[config.mk]
export PLATFORM = asap7
export DESIGN_NAME = dmem_arbiter_flat
export DESIGN_NICKNAME = d
export VERILOG_FILES = /design/src/rtl/dmem_arb_pkg.sv /design/src/rtl/dmem_arbiter_if.sv /design/src/rtl/dmem_lane_align.sv /design/src/rtl/dmem_arbiter.sv /design/src/flat_wrapper.sv
export SDC_FILE = /design/constraint.sdc
export NUM_CORES = 1
export LEC_CHECK = 0
export BUFFER_PORTS_ARGS = -buffer_cell BUFx3_ASAP7_75t_R
export CAP_MARGIN = 5
export CORE_AREA = 1 1 13.1 13.3
export CORNER = WC
export DETAILED_ROUTE_END_ITERATION = 12
export DIE_AREA = 0 0 14.1 14.3
export MAX_ROUTING_LAYER = M5
export PLACE_DENSITY = 0.81
export REMOVE_ABC_BUFFERS = 1
export SLEW_MARGIN = 20
export SYNTH_ARGS = -nofsm -noshare
export SYNTH_HDL_FRONTEND = slang
export SYNTH_HIERARCHICAL = 1
export SYNTH_MINIMUM_KEEP_SIZE = 0
export SYNTH_SLANG_ARGS = --single-unit
[constraint.sdc]
# times in ps, capacitances in fF
create_clock -name clk -period 390 [get_ports clk]
set_input_delay 39 -clock clk [delete_from_list [all_inputs] [get_ports clk]]
set_output_delay 39 -clock clk [all_outputs]
set_load 2 [all_outputs]
[src/rtl/dmem_arb_pkg.sv]
// dmem_arb_pkg: shared definitions for the data-memory arbiter.
//   - access size encodings (SZ_BYTE/SZ_HALF/SZ_WORD; 3 is reserved and
//     behaves as a word)
//   - controller state enum
//   - requester port indices
//   - misalignment helper
// Sub-word support is selected by DMEM_ARB_SUBWORD_EN in the users of this
// package; the helper itself is size-generic.
package dmem_arb_pkg;

   localparam logic [1:0] SZ_BYTE = 2'd0;
   localparam logic [1:0] SZ_HALF = 2'd1;
   localparam logic [1:0] SZ_WORD = 2'd2;

   localparam int unsigned PORT_CPU = 0;
   localparam int unsigned PORT_DMA = 1;

   typedef enum logic [1:0] {
      IDLE   = 2'd0,
      ACCESS = 2'd1,
      WRITE  = 2'd2,
      RESP   = 2'd3
   } state_t;

   // Bytes are always aligned; halves need addr[0]=0; words (and the
   // reserved size) need addr[1:0]=0.
   function automatic logic is_misaligned(input logic [1:0] size,
                                          input logic [1:0] addr_lo);
      case (size)
         SZ_BYTE: return 1'b0;
         SZ_HALF: return addr_lo[0];
         default: return (addr_lo != 2'b00);
      endcase
   endfunction

endpackage

[src/rtl/dmem_arbiter_if.sv]
// dmem_arbiter_if: request/response bundle between the two requesters and
// the data-memory arbiter. Vectors are per port, port 1 in the upper half.
//   req_valid/req_ready  per-port handshake (ready is one-hot or zero)
//   req_we               1 = store
//   req_addr             byte address, 2 x ADDR_W
//   req_wdata            right-aligned store data, 2 x DATA_W
//   req_size             2 x 2: 0 byte, 1 half, 2 word, 3 word
//   req_unsigned         1 = zero-extend loads
//   resp_valid           one-cycle strobe to the owning port
//   resp_rdata           shared load result (0 for stores / errors)
//   resp_err             misalignment flag, qualified by resp_valid
// Modports: master = requester side, slave = arbiter side.
interface dmem_arbiter_if #(
   parameter int unsigned ADDR_W = 32,
   parameter int unsigned DATA_W = 32
);
   logic [1:0]          req_valid;
   logic [1:0]          req_ready;
   logic [1:0]          req_we;
   logic [2*ADDR_W-1:0] req_addr;
   logic [2*DATA_W-1:0] req_wdata;
   logic [3:0]          req_size;
   logic [1:0]          req_unsigned;
   logic [1:0]          resp_valid;
   logic [DATA_W-1:0]   resp_rdata;
   logic                resp_err;

   modport master (
      output req_valid, req_we, req_addr, req_wdata, req_size, req_unsigned,
      input  req_ready, resp_valid, resp_rdata, resp_err
   );

   modport slave (
      input  req_valid, req_we, req_addr, req_wdata, req_size, req_unsigned,
      output req_ready, resp_valid, resp_rdata, resp_err
   );
endinterface

[src/rtl/dmem_lane_align.sv]
// dmem_lane_align: combinational lane steering for the data-memory arbiter.
//   addr_lo     byte offset within the word
//   size        SZ_BYTE / SZ_HALF / other = word
//   is_unsigned 1 = zero-extend, 0 = sign-extend loads
//   rdata       word read from memory
//   wdata_lo    low 16 bits of the store data
//   load_data   extracted and extended load value
//   merge_data  rdata with the addressed lane(s) replaced by store data
// Only used when DMEM_ARB_SUBWORD_EN is defined.
module dmem_lane_align
   import dmem_arb_pkg::*;
#(
   parameter int unsigned DATA_W = 32
) (
   input  logic [1:0]        addr_lo,
   input  logic [1:0]        size,
   input  logic              is_unsigned,
   input  logic [DATA_W-1:0] rdata,
   input  logic [15:0]       wdata_lo,
   output logic [DATA_W-1:0] load_data,
   output logic [DATA_W-1:0] merge_data
);

   logic [7:0]  byte_v;
   logic [15:0] half_v;

   always_comb begin
      case (addr_lo)
         2'd0:    byte_v = rdata[7:0];
         2'd1:    byte_v = rdata[15:8];
         2'd2:    byte_v = rdata[23:16];
         default: byte_v = rdata[31:24];
      endcase
      // Halves are already known aligned here, so only addr[1] matters.
      half_v = addr_lo[1] ? rdata[31:16] : rdata[15:0];
   end

   always_comb begin
      load_data  = rdata;
      merge_data = rdata;
      case (size)
         SZ_BYTE: begin
            load_data = is_unsigned ? {{(DATA_W-8){1'b0}}, byte_v}
                                    : {{(DATA_W-8){byte_v[7]}}, byte_v};
            merge_data[8*addr_lo +: 8] = wdata_lo[7:0];
         end
         SZ_HALF: begin
            load_data = is_unsigned ? {{(DATA_W-16){1'b0}}, half_v}
                                    : {{(DATA_W-16){half_v[15]}}, half_v};
            if (addr_lo[1]) merge_data[31:16] = wdata_lo;
            else            merge_data[15:0]  = wdata_lo;
         end
         default: begin
            load_data  = rdata;
            merge_data = rdata;
         end
      endcase
   end

endmodule

[src/rtl/dmem_arbiter.sv]
// dmem_arbiter: round-robin arbiter and access sequencer in front of the
// word-wide data memory. Port 0 = CPU, port 1 = DMA/debug.
//   clk, rst    clock, synchronous active-high reset
//   bus         dmem_arbiter_if.slave request/response bundle
//   mem_addr    word-aligned memory address
//   mem_wdata   word to write
//   mem_read    memory read strobe
//   mem_write   memory write strobe
//   mem_rdata   combinational read data from memory
// Build option DMEM_ARB_SUBWORD_EN: when defined, byte/half loads and
// read-modify-write byte/half stores are supported; when undefined every
// access is a 32-bit word and size/unsigned are ignored.
module dmem_arbiter
   import dmem_arb_pkg::*;
#(
   parameter int unsigned ADDR_W = 32,
   parameter int unsigned DATA_W = 32
) (
   input  logic              clk,
   input  logic              rst,
   dmem_arbiter_if.slave     bus,
   output logic [ADDR_W-1:0] mem_addr,
   output logic [DATA_W-1:0] mem_wdata,
   output logic              mem_read,
   output logic              mem_write,
   input  logic [DATA_W-1:0] mem_rdata
);

   state_t state, state_nxt;

   logic              last_grant;
   logic              grant;
   logic              any_valid;
   logic              handshake;

   logic [ADDR_W-1:0] sel_addr;
   logic [DATA_W-1:0] sel_wdata;
   logic              sel_we;
   logic [1:0]        sel_size;
   logic              sel_mis;

   logic              owner;
   logic [ADDR_W-1:0] r_addr;
   logic [DATA_W-1:0] r_wdata;
   logic              r_we;
   logic              is_sub;
   logic [DATA_W-1:0] load_data;

`ifdef DMEM_ARB_SUBWORD_EN
   logic [1:0]        r_size;
   logic              r_uns;
   logic              sel_uns;
   logic [DATA_W-1:0] merge_data;
   logic [DATA_W-1:0] merged;
`else
   logic              unused_cfg;
`endif

   // With both valid, alternate away from last_grant; otherwise the single
   // valid port wins (value is irrelevant when nothing is valid).
   always_comb begin
      any_valid = |bus.req_valid;
      if (&bus.req_valid) grant = ~last_grant;
      else                grant = bus.req_valid[PORT_DMA];
   end

   always_comb begin
      sel_addr  = grant ? bus.req_addr[2*ADDR_W-1:ADDR_W]  : bus.req_addr[ADDR_W-1:0];
      sel_wdata = grant ? bus.req_wdata[2*DATA_W-1:DATA_W] : bus.req_wdata[DATA_W-1:0];
      sel_we    = bus.req_we[grant];
`ifdef DMEM_ARB_SUBWORD_EN
      sel_size  = grant ? bus.req_size[3:2] : bus.req_size[1:0];
      sel_uns   = bus.req_unsigned[grant];
`else
      sel_size  = SZ_WORD;
`endif
      sel_mis   = is_misaligned(sel_size, sel_addr[1:0]);
   end

   assign handshake = |(bus.req_valid & bus.req_ready);

`ifdef DMEM_ARB_SUBWORD_EN
   assign is_sub = r_we && ((r_size == SZ_BYTE) || (r_size == SZ_HALF));

   dmem_lane_align #(
      .DATA_W (DATA_W)
   ) u_lane_align (
      .addr_lo     (r_addr[1:0]),
      .size        (r_size),
      .is_unsigned (r_uns),
      .rdata       (mem_rdata),
      .wdata_lo    (r_wdata[15:0]),
      .load_data   (load_data),
      .merge_data  (merge_data)
   );

   assign mem_wdata = (state == WRITE) ? merged : r_wdata;
`else
   assign is_sub     = 1'b0;
   assign load_data  = mem_rdata;
   assign mem_wdata  = r_wdata;
   assign unused_cfg = ^{bus.req_size, bus.req_unsigned, r_addr[1:0]};
`endif

   assign mem_addr = {r_addr[ADDR_W-1:2], 2'b00};

   always_ff @(posedge clk) begin
      if (rst) state <= IDLE;
      else     state <= state_nxt;
   end

   always_comb begin
      state_nxt      = state;
      bus.req_ready  = '0;
      bus.resp_valid = '0;
      mem_read       = 1'b0;
      mem_write      = 1'b0;
      unique case (state)
         IDLE: begin
            if (any_valid) begin
               bus.req_ready[grant] = 1'b1;
               state_nxt = sel_mis ? RESP : ACCESS;
            end
         end
         ACCESS: begin
            if (!r_we) begin
               mem_read  = 1'b1;
               state_nxt = RESP;
            end else if (is_sub) begin
               mem_read  = 1'b1;
               state_nxt = WRITE;
            end else begin
               mem_write = 1'b1;
               state_nxt = RESP;
            end
         end
`ifdef DMEM_ARB_SUBWORD_EN
         WRITE: begin
            mem_write = 1'b1;
            state_nxt = RESP;
         end
`endif
         RESP: begin
            bus.resp_valid[owner] = 1'b1;
            state_nxt = IDLE;
         end
         default: state_nxt = IDLE;
      endcase
      // Reset drops any in-flight access without a strobe or response.
      if (rst) begin
         bus.req_ready  = '0;
         bus.resp_valid = '0;
         mem_read       = 1'b0;
         mem_write      = 1'b0;
         state_nxt      = IDLE;
      end
   end

   always_ff @(posedge clk) begin
      if (rst) begin
         last_grant     <= 1'b1;
         owner          <= 1'b0;
         r_addr         <= '0;
         r_wdata        <= '0;
         r_we           <= 1'b0;
         bus.resp_rdata <= '0;
         bus.resp_err   <= 1'b0;
`ifdef DMEM_ARB_SUBWORD_EN
         r_size         <= SZ_WORD;
         r_uns          <= 1'b0;
         merged         <= '0;
`endif
      end else begin
         if (handshake) begin
            last_grant     <= grant;
            owner          <= grant;
            r_addr         <= sel_addr;
            r_wdata        <= sel_wdata;
            r_we           <= sel_we;
            bus.resp_rdata <= '0;
            bus.resp_err   <= sel_mis;
`ifdef DMEM_ARB_SUBWORD_EN
            r_size         <= sel_size;
            r_uns          <= sel_uns;
`endif
         end
         if ((state == ACCESS) && !r_we) bus.resp_rdata <= load_data;
`ifdef DMEM_ARB_SUBWORD_EN
         if ((state == ACCESS) && is_sub) merged <= merge_data;
`endif
      end
   end

endmodule

[src/flat_wrapper.sv]
// flat-port wrapper written by rule: the top's interface ports become plain ports
module dmem_arbiter_flat import dmem_arb_pkg::*;
#(
   parameter int unsigned ADDR_W = 32,
   parameter int unsigned DATA_W = 32
)
  (clk, rst, mem_addr, mem_wdata, mem_read, mem_write, mem_rdata, bus_req_valid, bus_req_we, bus_req_addr, bus_req_wdata, bus_req_size, bus_req_unsigned, bus_req_ready, bus_resp_valid, bus_resp_rdata, bus_resp_err);
  dmem_arbiter_if #(.ADDR_W(ADDR_W), .DATA_W(DATA_W)) bus_i ();
  input  logic clk;
  input  logic rst;
  output logic [ADDR_W-1:0] mem_addr;
  output logic [DATA_W-1:0] mem_wdata;
  output logic mem_read;
  output logic mem_write;
  input  logic [DATA_W-1:0] mem_rdata;
  input wire logic [$bits(bus_i.req_valid)-1:0] bus_req_valid;
  input wire logic [$bits(bus_i.req_we)-1:0] bus_req_we;
  input wire logic [$bits(bus_i.req_addr)-1:0] bus_req_addr;
  input wire logic [$bits(bus_i.req_wdata)-1:0] bus_req_wdata;
  input wire logic [$bits(bus_i.req_size)-1:0] bus_req_size;
  input wire logic [$bits(bus_i.req_unsigned)-1:0] bus_req_unsigned;
  output wire logic [$bits(bus_i.req_ready)-1:0] bus_req_ready;
  output wire logic [$bits(bus_i.resp_valid)-1:0] bus_resp_valid;
  output wire logic [$bits(bus_i.resp_rdata)-1:0] bus_resp_rdata;
  output wire logic [$bits(bus_i.resp_err)-1:0] bus_resp_err;
  assign bus_i.req_valid = bus_req_valid;
  assign bus_i.req_we = bus_req_we;
  assign bus_i.req_addr = bus_req_addr;
  assign bus_i.req_wdata = bus_req_wdata;
  assign bus_i.req_size = bus_req_size;
  assign bus_i.req_unsigned = bus_req_unsigned;
  assign bus_req_ready = bus_i.req_ready;
  assign bus_resp_valid = bus_i.resp_valid;
  assign bus_resp_rdata = bus_i.resp_rdata;
  assign bus_resp_err = bus_i.resp_err;
  dmem_arbiter #(.ADDR_W(ADDR_W), .DATA_W(DATA_W)) u_core (.clk(clk), .rst(rst), .bus(bus_i), .mem_addr(mem_addr), .mem_wdata(mem_wdata), .mem_read(mem_read), .mem_write(mem_write), .mem_rdata(mem_rdata));
endmodule
==> results.cfg, run 1 <==
[worst_setup_path]
crit_fanout = 2
critical_path.top_delay_family = flip-flops
end_kind = output pin
critPathArrivalTime_ps = 374
crit_buf_inv = 2
critPathMostFrequentCell = AND2x4
startpoint_type = register
slowest_stage = DFFHQNx1
crit_required_ps = 351
r2r-start = u_core/state[0]$_SDFFE_PP0P_
crit_chain = AND2x4 > AND2x4 > OA211x2 > BUFx3 > BUFx6f
crit_start = u_core/state[1]$_SDFFE_PP0P_
critPathMaxStageDelay_ps = 91
crit_type = reg -> out

[synth]
syn_avg_cell_area_um2 = 0.1281
synth.distinct_cells = 24
synthAdderAreaFrac = 0
ys_warn_count = 33
async_flop_share = 0
ys_ff_latch = 100
synth_comb_area_leader = compound AO/OA/AOI/OAI gates
syn_area_um2 = 67.01
synth_xor_area_frac = 0
yosys.area_share.simple = 0.1819
ys_seq_area_frac = 0.4352
synth_compound_area_frac = 0.2513
synthFlopType = DFFHQNx1
syn_inst = 523

[drt]
route.vias.total = 7360
firstDrtPassIters = 4
drt-total-wl_um = 2396
m4_length_um = 230
drt-m2-wl_um = 709
wl_m3_um = 1250
drtIter0Drc = 302
final_antenna_net_count = 0
drc_errors = 0
vias_per_cell = 6.389
wl_per_cell_um = 2.080

[power_and_ir_drop]
power_frac_seq = 0.420
pwr-share-clk = 0.229
p_switching_w = 0.0002102
p_int_w = 0.0005102
ir_drop_mv = 2.566
power_density_nw_per_um2 = 6313
p_leak_nw = 1604
combPwrFrac = 0.350
swShare = 0.2911

[timing]
rsz0062_at_grt = true
setup_viol = 5
skew_ps = 5.775
hold_violations = 0
maxSlewHeadroom = 0.3444
max_slew.worst_pin.slew_ps = 209.8
max_clock_freq_mhz = 2424
fin_ws_ps = -22.62
slew_viol_final = 0
min_period_over_period = 1.058
whs_ps = 6.366
period_minus_slack_ps = 412.6

[global_route]
grt_pass1_wl_um = 3272
grt_usage = 0.1643
grt_pass1_vias = 6849
grt_max_degree = 33
grt_overflow = 0

[layout]
antenna_cells = 0
final_util = 0.7817
layout_common_cells = BUFx2 (282), BUFx3 (270), INVx1 (100), DFFHQNx1 (100), NOR2x1 (56)
layout-drive-gt1-share = 0.5923
fillerInstances = 511
layout.cells.non_filler = 1152
area.growth.synth_to_final_pct = 70.67
design_area_um2 = 114.4
fin_nets = 1230
layout_commonest_cell = BUFx2

[die]
die_w_um = 14.10
die_area_um2 = 201.6
fp-row-count = 45
num_io_pins = 275
start_util = 0.4580
core_um2 = 146.3
die_h_um = 14.30

[run_status]
violations = setup timing
status = finished with violations

[placed_design]
dpl.hpwl_um = 1397
portBuffers = 266
dp_cells = 856
placed_area_um2 = 90.83
place_congestion = 0.6525

[run]
maxCapViolations = 0

[min_path]
hp-start = bus_req_wdata[21]
hold_path_class = in -> reg

[clocking]
insertion_delay_ps = 95
clockBufferDepth = 2
cts_max_level = 3
cts_sinks = 100
cts_tree = built
cts_inserted_buffers = 9
cts_root_buf = BUFx4
path_clk_slew_ps = 46
synthesized netlist by cell type, types with 2 or more instances:
cell	count	share of area
NAND2x1	35	0.046
BUFx2	25	0.027
OAI21x1	3	0.0052
OR4x1	3	0.0046
BUFx4f	8	0.014
BUFx6f	7	0.015
OA211x2	15	0.026
DFFHQNx1	100	0.44
AO21x1	14	0.018
AND3x1	3	0.0039
OR3x1	36	0.047
AOI21x1	32	0.056
AND2x2	2	0.0026
NOR2x1	56	0.073
BUFx3	3	0.0039
AO221x1	51	0.11
OA21x2	23	0.035
INVx1	101	0.066
layer usage:
layer / vias to the layer above / share of wire / GRT usage
M7: - / 0 / -
M6: 0 / 0 / -
M5: 0 / 0.086 / 0.07622
M4: 236 / 0.096 / 0.03634
M3: 650 / 0.52 / 0.2629
M2: 3680 / 0.30 / 0.2398
M1: 2794 / - / -
path summary, 6_finish.rpt:
check,slack (ps),cells past startpoint,to
max,-23,5,bus_req_ready[1]
min,6,3,u_core/mem_wdata[21]$_SDFFE_PP0P_
max reg2reg,3,6,u_core/mem_wdata[6]$_SDFFE_PP0P_
min reg2reg,97,2,u_core/bus.resp_rdata[31]$_SDFFE_PP0P_
power groups by stage:
stage          combinational (W)  sequential [W]  clock, W
6_report                0.000253        0.000303  0.000166
5_1_grt                 0.000262        0.000304  0.000173
4_1_cts                 0.000230        0.000302  0.000167
3_5_place_dp            0.000202        0.000312         0
3_3_place_gp            0.000200        0.000312         0
2_1_floorplan           0.000110        0.000312         0
final cells by class:
cell class / instances / area [µm²] / share of cell area
repair buffers: 567 / 46.50 / 0.4066
multi-input cells: 276 / 29.23 / 0.2556
flip-flops and latches: 100 / 29.16 / 0.2550
inverters: 102 / 4.505 / 0.03939
well taps: 90 / 2.624 / 0.02295
clock buffers: 14 / 2.187 / 0.01912
tie cells: 2 / 0.08748 / 0.0007649
clock inverters: 1 / 0.07290 / 0.0006374
what timing repair did:
item / CTS / global route
pin swaps: 3 / 3
endpoints found under the setup margin: 3 / 76
endpoints found under the hold margin: 98 / 53
cloned: 2 / 1
setup buffers: 5 / 6
gates resized for setup: 9 / 11
hold buffers: 176 / 92
through the flow:
stage                     TNS, ps  total power, W  worst slack (ps)
after floorplan            -18531       0.0004211            -229.3
after global placement          0       0.0005116             36.31
after detailed placement        0       0.0005141             33.53
after CTS                  -103.9       0.0006990            -24.32
after global routing       -138.3       0.0007393            -35.77
final                      -45.56       0.0007220            -22.62
registers in the layout, indices dropped and copies added (netlist names):
| register | count |
|---|---|
| u_core/bus.resp_rdata | 32 |
| u_core/mem_wdata | 32 |
| u_core/r_addr | 30 |
| u_core/state | 2 |
| u_core/bus.resp_err | 1 |
| u_core/last_grant | 1 |
| u_core/owner | 1 |
| u_core/r_we | 1 |
kinds of logic (layout without fill, tap and decap cells):
| kind of cell | Yosys count | in the layout |
|---|---|---|
| AO/OA/AOI/OAI | 138 | 138 |
| buffers and inverters | 146 | 684 |
| flip-flops | 100 | 100 |
| other | 1 | 2 |
| AND/OR/NAND/NOR | 138 | 138 |
worst register-to-register path: stages (launching register included):
cell	delay, ps
DFFHQNx1	91
AND2x4	36
AND2x4	28
OA211x2	45
BUFx2	59
BUFx12f	48
AO221x1	61
No activity file was read; power rests on OpenSTA's default activity.
==> run 2, diff against run 1 <==
- ABC_AREA: not set -> 1
- CORE_AREA: 1 1 13.1 13.3 -> 1 1 14.2 14.4
- DIE_AREA: 0 0 14.1 14.3 -> 0 0 15.2 15.4
- GPL_ROUTABILITY_DRIVEN: not set -> 0
- PLACE_DENSITY: 0.81 -> 0.82
==> results.cfg, run 2 <==
[drt]
firstDrtPassIters = 4
drtIter0Drc = 88
wl_per_cell_um = 1.795
vias_per_cell = 5.923
final_antenna_net_count = 0
drt-total-wl_um = 2368
drc_errors = 0
route.vias.total = 7812

[worst_setup_path]
critPathArrivalTime_ps = 349
crit_required_ps = 351
crit_type = reg -> out
startpoint_type = register
end_kind = output pin
crit_fanout = 4

[layout]
area.growth.synth_to_final_pct = 49.57
fin_nets = 1388
layout_common_cells = BUFx3 (275), BUFx2 (203), INVx1 (166), NAND2x1 (102), DFFHQNx1 (100)
layout_commonest_cell = BUFx3
layout-drive-gt1-share = 0.4767
antenna_cells = 0

[global_route]
grt_pass1_wl_um = 3745
grt_max_degree = 45
grt_overflow = 0
grt_usage = 0.1601
grt_pass1_vias = 7783

[min_path]
hold_path_class = in -> reg

[die]
die_w_um = 15.20
num_io_pins = 275
die_h_um = 15.40
start_util = 0.4978
die_area_um2 = 234.1
fp-row-count = 49
core_um2 = 173.6

[synth]
async_flop_share = 0
synth.distinct_cells = 18
synthTopCellsByArea = DFFHQNx1 (34%), AOI21x1 (13%), NAND2x1 (10%), OAI21x1 (8.8%), INVx1 (8.5%)
yosysMostFrequentCell = INVx1
ys_seq_area_frac = 0.3374
synth_top_area_share = 0.3374
synth_top_area_cell = DFFHQNx1
syn_avg_cell_area_um2 = 0.1137
synthFlopType = DFFHQNx1
ys_warn_count = 33
syn_area_um2 = 86.42
ys_top_cells_by_count = INVx1 (167), NAND2x1 (102), DFFHQNx1 (100), AOI21x1 (98), NOR2x1 (70)
ys_ff_latch = 100
syn_inst = 760

[power_and_ir_drop]
power_density_nw_per_um2 = 5071
p_int_w = 0.0004560
p_switching_w = 0.0001978
combPwrFrac = 0.339
total_power_w = 0.0006555
p_leak_nw = 1724
ir_drop_mv = 2.450
power_frac_seq = 0.405
pwr-share-clk = 0.256
swShare = 0.3017

[clocking]
cts_inserted_buffers = 9
cts_root_buf = BUFx4
cts_sinks = 100
cts_max_level = 3
path_clk_slew_ps = 45
clockBufferDepth = 2
insertion_delay_ps = 96
cts_tree = built

[timing]
max_clock_freq_mhz = 2576
slew_viol_final = 0
max_slew.worst_pin.slew_ps = 244.3
setup_viol = 0
timing.setup.tns_ps = 0
min_period_over_period = 0.9954
period_minus_slack_ps = 388.2
fin_ws_ps = 1.803
whs_ps = 4.205
hold_violations = 0
rsz0062_at_grt = true
skew_ps = 6.879
maxSlewHeadroom = 0.2365

[placed_design]
dp_slack_ps = 17.06
dpl.hpwl_um = 1558
portBuffers = 266

[run_status]
status = finished, final reports clean

[run]
maxCapViolations = 0
run 2: final cells by class:
class	count	area (µm²)
Clock inverter	1	0.07290
Clock buffer	15	2.216
Timing Repair Buffer	495	41.58
Tie cell	2	0.08748
Multi-Input combinational cell	440	45.88
Tap cell	98	2.858
Fill cell	768	44.35
Inverter	168	7.392
Sequential cell	100	29.16
run 2: worst paths after layout:
path	cells past startpoint	slack [ps]	startpoint	to
min	5	4	bus_req_wdata[53]	u_core/mem_wdata[21]$_SDFFE_PP0P_
max reg2reg	8	11	u_core/last_grant$_SDFFE_PP1P_	u_core/r_addr[13]$_SDFFE_PP0P_
min reg2reg	2	101	u_core/bus.resp_err$_SDFFE_PP0P_	u_core/bus.resp_err$_SDFFE_PP0P_
max	5	2	u_core/state[0]$_SDFFE_PP0P_	bus_req_ready[1]
run 2: power groups by stage:
| stage | clock network [W] | registers (W) | logic, W |
|---|---|---|---|
| after global placement | 0 | 0.000275 | 0.000186 |
| final | 0.000168 | 0.000265 | 0.000222 |
| after global routing | 0.000175 | 0.000266 | 0.000232 |
| after floorplan | 0 | 0.000275 | 0.000126 |
| after detailed placement | 0 | 0.000276 | 0.000187 |
| after CTS | 0.000169 | 0.000265 | 0.000216 |
run 2: what timing repair did:
item                                    CTS  global route
setup buffers                             5             3
hold buffers                            189             2
resized for setup                         4            21
pin swaps                                 2             3
cloned                                    0             0
endpoints found under the setup margin    3            96
hold endpoints to repair                 96             3
run 2: kinds of logic (layout without fill, tap and decap cells):
logic type / count (synthesis) / in the layout / synth area share
simple gates: 275 / 275 / 0.3062
buf+inv: 219 / 679 / 0.1338
compound gates: 165 / 165 / 0.2220
flops: 100 / 100 / 0.3374
other cells: 1 / 2 / 0.0005062
run 2: metal layers:
layer,up-vias,global-route usage,wire length (µm)
M7,-,-,0
M6,0,-,0
M5,0,0.04258,122
M4,132,0.04479,264
M3,536,0.2510,1136
M2,3969,0.2617,844
M1,3175,-,-
run 2: through the flow:
step | std cells | utilization | area, µm²
after global placement | 1104 | 0.6420 | 111.5
after CTS | 1314 | 0.7376 | 128.1
final | 1319 | 0.7445 | 129.3
after global routing | 1319 | 0.7445 | 129.3
after detailed placement | 1104 | 0.6420 | 111.5
after floorplan | 710 | - | 82.26
run 2: critical path: stages (launching register included):
cell,delay (ps)
DFFHQNx1,103
NAND2x1,37
NOR2x2,33
NAND2x1,31
INVx1,17
BUFx3,30
